==> config.mk <==
export PLATFORM = ihp-sg13g2
export DESIGN_NAME = mac_accumulator
export DESIGN_NICKNAME = d
export VERILOG_FILES = /design/src/rtl/mac_accumulator.sv
export SDC_FILE = /design/constraint.sdc
export NUM_CORES = 1
export LEC_CHECK = 0
export ABC_CLOCK_PERIOD_IN_PS = 1650
export BUFFER_PORTS_ARGS = -buffer_cell sg13g2_buf_4
export CAP_MARGIN = 20
export CORE_MARGIN = 20
export CORE_UTILIZATION = 40
export CTS_BUF_LIST = sg13g2_buf_8 sg13g2_buf_16
export CTS_CLUSTER_DIAMETER = 150
export DETAILED_ROUTE_END_ITERATION = 16
export PLACE_DENSITY = 0.65
export SLEW_MARGIN = 30
export SYNTH_ARGS = -nofsm -noshare
export SYNTH_HDL_FRONTEND = slang
export SYNTH_SLANG_ARGS = --single-unit
==> constraint.sdc <==
create_clock -name clk -period 1.65 [get_ports clk]
set_input_delay 0.0825 -clock clk [delete_from_list [all_inputs] [get_ports clk]]
set_output_delay 0.0825 -clock clk [all_outputs]
set_load 0.005 [all_outputs]
==> src/rtl/mac_accumulator.sv <==
// Dot-product accumulator: sums len unsigned 16-bit products into a saturating
// ACC_W-bit accumulator and presents the result on a valid/ready handshake.
module mac_accumulator #(
    parameter int unsigned ACC_W = 20,
    parameter int unsigned LEN_W = 8
) (
    input  logic             clk,
    input  logic             rst_n,
    input  logic             start,
    input  logic [LEN_W-1:0] len,
    input  logic             in_valid,
    input  logic [15:0]      prod,
    output logic             in_ready,
    output logic             out_valid,
    input  logic             out_ready,
    output logic [ACC_W-1:0] sum,
    output logic             sat,
    output logic             busy
);

    typedef enum logic [1:0] {
        IDLE = 2'd0,
        ACC  = 2'd1,
        DONE = 2'd2
    } state_t;

    state_t           state_q, state_d;
    logic [ACC_W-1:0] acc_q, acc_d;
    logic [LEN_W-1:0] cnt_q, cnt_d;
    logic             sat_q, sat_d;
    logic [ACC_W:0]   sum_ext;

    // One extra bit catches the carry out of the accumulator.
    assign sum_ext = {1'b0, acc_q} + {{(ACC_W + 1 - 16){1'b0}}, prod};

    always_ff @(posedge clk or negedge rst_n) begin
        if (!rst_n) begin
            state_q <= IDLE;
            acc_q   <= '0;
            cnt_q   <= '0;
            sat_q   <= 1'b0;
        end else begin
            state_q <= state_d;
            acc_q   <= acc_d;
            cnt_q   <= cnt_d;
            sat_q   <= sat_d;
        end
    end

    always_comb begin
        state_d = state_q;
        acc_d   = acc_q;
        cnt_d   = cnt_q;
        sat_d   = sat_q;

        unique case (state_q)
            IDLE: begin
                if (start) begin
                    acc_d = '0;
                    sat_d = 1'b0;
                    if (len != '0) begin
                        cnt_d   = len;
                        state_d = ACC;
                    end else begin
                        state_d = DONE;
                    end
                end
            end
            ACC: begin
                if (in_valid) begin
                    // Once saturated the accumulator pins at all-ones for the rest of the job.
                    if (sat_q || sum_ext[ACC_W]) begin
                        acc_d = '1;
                        sat_d = 1'b1;
                    end else begin
                        acc_d = sum_ext[ACC_W-1:0];
                    end
                    cnt_d = cnt_q - LEN_W'(1);
                    if (cnt_q == LEN_W'(1)) begin
                        state_d = DONE;
                    end
                end
            end
            DONE: begin
                if (out_ready) begin
                    state_d = IDLE;
                end
            end
            default: begin
                state_d = IDLE;
            end
        endcase
    end

    assign in_ready  = (state_q == ACC);
    assign out_valid = (state_q == DONE);
    assign busy      = (state_q != IDLE);
    assign sum       = acc_q;
    assign sat       = sat_q;

endmodule

==> impl_metrics.toml, run 1 <==
[routing]
drc = 0
routed_via_density = 6.102
wl_per_cell_um = 23.12
drt_pass1_iterations = 4
highest_layer = "Metal5"
wl_metal2_um = 5744
drtAntennaViolNets = 0
via_count = 2752
routed_wl_um = 10430
dr_wl_metal3_um = 4377
drt_iter0_drc = 188
route.metal4.wl_um = 240

[sta]
setup_ws_ns = -0.06484
worst_pin_slew_ns = 0.2904
rsz0062_at_grt = "yes"
setup_viol = 17
holdWs_ns = 0.08520
fanout_violations = 0
final.min_clock_period_ns = 1.715
hold_violations = 0
fmax_ghz = 0.5831
fin_crit_sh = 1.039
slew_viol_final = 0
finClkSkew_ns = 0.002649
slew_headroom = 0.8842

[worst_setup_path]
path_max_fanout = 5
end_kind = "register"
worstSetupStartpointType = "register"
critical_path_class = "register to register"
required_ns = 1.68
rrSetupSlack_ns = -0.06
critPathArrivalTime_ns = 1.75

[placed_design]
gp_congestion = 0.4850
dp_slack_ns = -0.06332
io_buffers = 52
dpl.hpwl_um = 8023
place_inst = 427

[floorplanning]
nWellTaps = 0
coreArea_mm2 = 0.01073
start_util = 0.4138
die_h_um = 145.4
die-width_um = 145.4
die-area_mm2 = 0.02113
io_pins = 53
rows = 27

[run_status]
outcome = "complete, but fails checks"
violations = "negative setup slack"

[clock_tree]
numCtsBuffers = 9
h-tree-depth = 3
cts_tree = "done"
clockBufferDepth = 2
cts_root_buf = "buf_8"
clk_latency_ns = 0.17
clkSlewWorstSetupHoldPaths_ns = 0.03
clock-sinks = 31

[yosys]
synth_cells = 347
syn_nets = 376
ys_seq_area_frac = 0.3421
ys.flop_type = "dfrbpq_1"
ys_seq_elements = 31
ys_types = 33
synth_area_mm2 = 0.004440
yosysWarningCount = 1
avgSynthCellArea_um2 = 12.79

[global_route]
grt_max_degree = 9
grt_first_pass_wirelength_um = 16260
first_global_vias = 2660
grt-ovfl-total = 0
antenna_found_initial = 0
grtUsageTotal = 0.06610

[run]
maxCapViolations = 0

[layout]
finish.utilization = 0.5402
multi_input_area_mm2 = 0.002656
area_growth_pct = 30.53
num_antenna_cells = 0
final_cells = 451
fillCellCount = 627
seq_area_mm2 = 0.001531
final_cell_mix = "73 x o21ai_1, 53 x buf_4, 44 x buf_1"
drive_above_1_share = 0.2195
final_common_cell = "o21ai_1"
nets = 481

[power_and_ir_drop]
power.leakage_nw = 343.7
ir_drop_v = 0.005324
p_per_area_mw_per_mm2 = 772.0
power_mw = 4.474

[worst_hold_path]
hold_path_class = "input port to register"
layout make-up:
| class | instances | share of cell area |
|---|---|---|
| multi-input combinational | 273 | 0.4584 |
| sequential | 31 | 0.2642 |
| timing repair buffer | 108 | 0.2126 |
| clock buffer | 9 | 0.03663 |
| inverter | 29 | 0.02724 |
| clock inverter | 1 | 0.0009393 |
sequential cells by signal (all words and copies together) (netlist names):
| signal | flops |
|---|---|
| sum | 20 |
| cnt_q | 8 |
| state_q | 2 |
| sat | 1 |
cells in the mapped netlist (all sizes together) (5+ instances only):
cell | n | area (um2)
nand3b | 5 | 63.50
a21oi | 36 | 332.0
xnor2 | 10 | 145.2
nand2 | 25 | 181.4
a22oi | 9 | 97.64
nor3 | 12 | 108.9
buf | 14 | 179.6
a21o | 5 | 65.32
nand3 | 12 | 108.9
nor2 | 35 | 254.0
dfrbpq | 31 | 1519
o21ai | 73 | 662.3
nand4 | 5 | 54.43
and2 | 17 | 154.2
inv | 29 | 157.9
worst paths after layout:
| kind | from | endpoint | cells past startpoint |
|---|---|---|---|
| worst min-delay path | len[0] | cnt_q[0] | 3 |
| worst max-delay path | sum[0] | sat | 11 |
| max in group asynchronous | rst_n | sum[2] | 3 |
| min in group asynchronous | rst_n | state_q[1] | 1 |
| worst max register to register | sum[0] | sat | 11 |
| worst min register to register | cnt_q[6] | cnt_q[6] | 2 |
metal layers:
layer   vias up  track usage
Metal3       52       0.1003
Metal5        -            0
Metal2     1250       0.1732
Metal4        4            0
Metal1     1446            -
stage by stage:
step                 TNS (ns)  instance area [um2]
finish                -0.4329                 5795
global placement    -0.008376                 5369
global route           -2.654                 5795
CTS                  -0.03951                 5646
detailed placement    -0.3854                 5369
floorplan                   0                 4440
cell families after synthesis:
logic type,after synthesis,share of synthesized area
XOR/XNOR,13,0.04250
AO/OA/AOI/OAI,127,0.2737
flip-flops,31,0.3421
buffers and inverters,43,0.07602
AND/OR/NAND/NOR,133,0.2657
power by group:
group	internal [mW]	switching, mW	total [mW]
registers	1.51	0.225	1.74
logic	0.993	1.12	2.11
clock network	0.401	0.223	0.624
worst max-delay path, cell delays in order, from the launching register on:
cell,delay [ns]
dfrbpq_2,0.19
nand3_1,0.12
a221oi_1,0.19
or3_2,0.18
nor2_2,0.05
nor4_2,0.16
nor3_1,0.07
o21ai_1,0.14
a21o_2,0.21
buf_1,0.11
nand2_2,0.10
o21ai_1,0.06
timing repair:
item                       CTS  global route
gates resized for setup      8            15
hold buffers                 0             0
pin swaps                    9            20
gates cloned                 0             0
setup endpoints to repair   15            21
setup buffers                4            12
(Power assumes the default switching activity.)
==> run 2: changes to the inputs <==
Settings changed: BUFFER_PORTS_ARGS -buffer_cell sg13g2_buf_4 to unset, DONT_BUFFER_PORTS set to 1, PLACE_DENSITY 0.65 to 0.59.
==> run 2 against run 1 <==
  * The run still ends with negative setup slack unresolved
  * Critical path depth is the same
  * Global-route usage down 0.17 points
  * Hold slack worse by 0.075 ns
  * Critical path type unchanged
  * Largest power group unchanged
  * Highest routed layer is now Metal4
==> impl_metrics.toml, run 2 (synthesis results as in run 1) <==
[floorplanning]
die-width_um = 145.4
start_util = 0.4138
die_h_um = 145.4
die-area_mm2 = 0.02113
rows = 27
nWellTaps = 0
io_pins = 53
coreArea_mm2 = 0.01073

[routing]
wl_metal2_um = 5231
via_count = 2488
drt_iter0_drc = 121
dr_wl_metal3_um = 4498
routed_via_density = 6.251
drt_pass1_iterations = 4
routed_wl_um = 9879
wl_per_cell_um = 24.82
route.metal4.wl_um = 149
drtAntennaViolNets = 0
drc = 0

[worst_setup_path]
rrSetupSlack_ns = -0.04
cp_top_family = "compound AO/OA/AOI/OAI gates"
cpPeakStageDelay_ns = 0.25
worstSetupStartpointType = "register"
crit_path_cell_trace = "inv_1 -> o21ai_1 -> a21o_1 -> buf_1 -> nand2_1 -> a221oi_1 -> nand3b_1 -> and4_1 -> nand3_1 -> a21oi_1 -> nand2b_1"
critPathArrivalTime_ns = 1.74
path_max_fanout = 5
worst-path-buf-inv = 2
end_kind = "register"
reg2reg_depth = 11
critical_path_class = "register to register"
required_ns = 1.70
cp_slowest_cell = "a221oi_1"
worst-path-stages = 11

[sta]
rsz0062_at_grt = "yes"
fmax_ghz = 0.5918
finClkSkew_ns = 0.002355
slew_headroom = 0.8850
fanout_violations = 0
final.min_clock_period_ns = 1.690
setup_ws_ns = -0.03989
slew_viol_final = 0
fin_crit_sh = 1.024
hold_violations = 0
worst_pin_slew_ns = 0.2884
holdWs_ns = 0.01036
setup_viol = 14

[layout]
largest_register_ffs = 20
seq_area_mm2 = 0.001524
final_cell_mix = "73 x o21ai_1, 46 x buf_1, 34 x nor2_1"
area_growth_pct = 13.20
finish.utilization = 0.4685
num_antenna_cells = 0
fin_area_mm2 = 0.005026
final_cells = 398
drive_above_1_share = 0.1005
final_common_cell = "o21ai_1"
nets = 428
multi_input_area_mm2 = 0.002662
fillCellCount = 680

[clock_tree]
h-tree-depth = 3
cts_tree = "done"
cts_root_buf = "buf_8"
numCtsBuffers = 9
clkSlewWorstSetupHoldPaths_ns = 0.03
clockBufferDepth = 2
clock-sinks = 31
clk_latency_ns = 0.17
ctsHoldBuffers = 0

[power_and_ir_drop]
power_mw = 4.157
power.leakage_nw = 375.5
p_per_area_mw_per_mm2 = 827.1
ir_drop_v = 0.006932

[global_route]
first_global_vias = 2521
grt-ovfl-total = 0
grt_first_pass_wirelength_um = 15720
grtUsageTotal = 0.06441
antenna_found_initial = 0
grt_max_degree = 32

[placed_design]
placed_area_mm2 = 0.004661
gp_congestion = 0.4963
place_inst = 382
dpl.hpwl_um = 7569
io_buffers = 0

[run_status]
outcome = "complete, but fails checks"
violations = "negative setup slack"

[run]
maxCapViolations = 0

[worst_hold_path]
hold_path_class = "input port to async pin"
[run 2: cell type report]
| cell class | instances | share of cell area |
|---|---|---|
| inverter | 29 | 0.03141 |
| sequential | 31 | 0.3032 |
| multi-input combinational | 273 | 0.5296 |
| timing repair buffer | 55 | 0.09242 |
| clock buffer | 9 | 0.04224 |
| clock inverter | 1 | 0.001083 |
[run 2: per-layer routing]
metal   vias up  global-route usage  share of wire
Metal1     1341                   -              -
Metal2     1114              0.1610           0.53
Metal3       33              0.1036           0.46
Metal4        0                   0          0.015
Metal5        -                   0              0
[run 2: power by group]
part           internal, mW  switching [mW]  total, mW
combinational         0.766            1.05       1.81
clock                 0.401           0.228      0.629
sequential             1.50           0.211       1.71
total                  2.67            1.49       4.16
[run 2: worst paths after layout]
path,from,endpoint
worst max-delay path,sum[5],sum[14]
worst min register to register,cnt_q[3],cnt_q[3]
worst min-delay path,rst_n,cnt_q[2]
max in group asynchronous,rst_n,sum[8]
min in group clk,len[0],cnt_q[0]
worst max register to register,sum[5],sum[14]
[run 2: through the flow]
stage / TNS [ns] / worst slack, ns
floorplan: 0 / 0.01537
global placement: -0.0002013 / -0.0002013
detailed placement: -0.07153 / -0.02468
CTS: 0 / 0.0002256
global route: -3.163 / -0.1842
finish: -0.2194 / -0.03989
[run 2: timing repair]
item	in CTS	in global routing
setup buffers	3	4
gates resized for setup	3	18
endpoints found under the setup margin	19	21
pin swaps	11	23
==> run 3: changes to the inputs <==
Settings changed: CORE_UTILIZATION 40 to 58, PLACE_DENSITY 0.59 to 0.8.
==> run 3 against run 2 <==
  * Register-to-register slack worse by 0.04 ns
  * Global-route usage rose by 1.8 points
  * Final cell count grew 0.25%
  * Clock-buffer cell count is the same
  * The run still ends with negative setup slack unresolved
  * First-iteration DRC count up 23%
==> impl_metrics.toml, run 3 (synthesis results as in run 1) <==
[sta]
hold_violations = 0
slew_viol_final = 0
tns_ns = -0.3982
setup_viol = 21
fmax_ghz = 0.5789
rsz0062_at_grt = "yes"
finClkSkew_ns = 0.002176
slew_headroom = 0.8908
fanout_violations = 0
fin_crit_sh = 1.047
setup_ws_ns = -0.07751
worst_pin_slew_ns = 0.2738
final.min_clock_period_ns = 1.728

[global_route]
grt_first_pass_wirelength_um = 15080
grt-ovfl-total = 0
first_global_vias = 2486
antenna_found_initial = 0
grt_max_degree = 32
grtUsageTotal = 0.08208

[routing]
wl_per_cell_um = 23.49
drt_iter0_drc = 149
drc = 0
routed_via_density = 6.559
via_count = 2617
drt_pass1_iterations = 4
drtAntennaViolNets = 0
routed_wl_um = 9371

[worst_setup_path]
crit_end = "sum[14]"
required_ns = 1.70
path_max_fanout = 5
end_kind = "register"
critical_path_class = "register to register"
worstSetupStartpointType = "register"
rrSetupSlack_ns = -0.08
r2r_start = "sum[0]"
rr_endpoint = "sum[14]"
critPathLaunch = "sum[0]"
critPathArrivalTime_ns = 1.78
reg2reg_depth = 12

[layout]
area_growth_pct = 11.52
multi_input_area_mm2 = 0.002587
nets = 429
final_common_cell = "o21ai_1"
drive_above_1_share = 0.05514
finish.utilization = 0.6853
num_antenna_cells = 0
final_cells = 399
fillCellCount = 363
seq_area_mm2 = 0.001520
largest_register_ffs = 20
final_cell_mix = "73 x o21ai_1, 50 x buf_1, 35 x nor2_1, 35 x a21oi_1"

[power_and_ir_drop]
p_per_area_mw_per_mm2 = 819.5
power.leakage_nw = 171.0
ir_drop_v = 0.01186

[floorplanning]
nWellTaps = 0
die-width_um = 127.5
die-area_mm2 = 0.01625
coreArea_mm2 = 0.007225
rows = 22
start_util = 0.6145
io_pins = 53
die_h_um = 127.5

[clock_tree]
clkSlewWorstSetupHoldPaths_ns = 0.03
clock-sinks = 31
numCtsBuffers = 9
cts_tree = "done"
h-tree-depth = 3
clk_latency_ns = 0.17
clockBufferDepth = 2
cts_root_buf = "buf_8"

[placed_design]
dpl.hpwl_um = 7239
io_buffers = 0
dp_slack_ns = -0.03629
place_inst = 373
gp_congestion = 0.5113

[worst_hold_path]
hold_path_class = "input port to async pin"

[run_status]
violations = "negative setup slack"
outcome = "complete, but fails checks"

[run]
maxCapViolations = 0
-- run 3: area by class of cell --
class                      instances  share of cell area
sequential                        31              0.3071
multi-input combinational        273              0.5225
inverter                          29             0.03188
timing repair buffer              56             0.09454
clock inverter                     1            0.001099
clock buffer                       9             0.04287
-- run 3: power by group --
part           total, mW  switching (mW)  internal [mW]
registers           1.73           0.228           1.50
clock network      0.625           0.224          0.401
logic               1.70           0.992          0.712
-- run 3: stage by stage --
step | power, mW | area [um2] | hold WS, ns
floorplan | 2.933 | 4440 | 0.1795
global placement | 3.290 | 4574 | 0.1915
detailed placement | 3.345 | 4574 | 0.1925
CTS | 3.997 | 4872 | 0.01151
global route | 4.356 | 4952 | 0.005845
finish | 4.058 | 4952 | 0.01059
-- run 3: layer usage --
metal	GRT usage	vias to the layer above	wire, um
Metal1	-	1347	-
Metal4	0	0	327
Metal2	0.2101	1188	5004
Metal3	0.1284	82	4039
Metal5	0	-	0
-- run 3: worst min-delay path by stage --
stage / start / end / slack [ns] / depth (start not counted)
2_1_floorplan: rst_n / cnt_q[0] / 0.18 / 0
3_3_place_gp: rst_n / cnt_q[2] / 0.19 / 0
3_5_place_dp: rst_n / cnt_q[3] / 0.19 / 0
4_1_cts: rst_n / cnt_q[3] / 0.01 / 0
5_1_grt: rst_n / cnt_q[3] / 0.006 / 0
6_report: rst_n / sum[0] / 0.01 / 0
-- run 3: critical path, stage by stage, from the launching register on --
cell	delay, ns
dfrbpq_2	0.19
a21oi_1	0.13
a221oi_1	0.13
or3_2	0.23
o21ai_1	0.10
a221oi_1	0.10
buf_2	0.12
buf_1	0.07
o21ai_1	0.10
and4_1	0.19
nand3_1	0.09
a21oi_1	0.09
nand2b_1	0.07
-- run 3: timing repair --
item                                   in CTS  in global routing
setup endpoints to repair                  11                 21
resized for setup                           0                  5
hold buffers                                0                  1
endpoints found under the hold margin       0                  1
setup buffers                              11                  4
pin swaps                                   6                  6
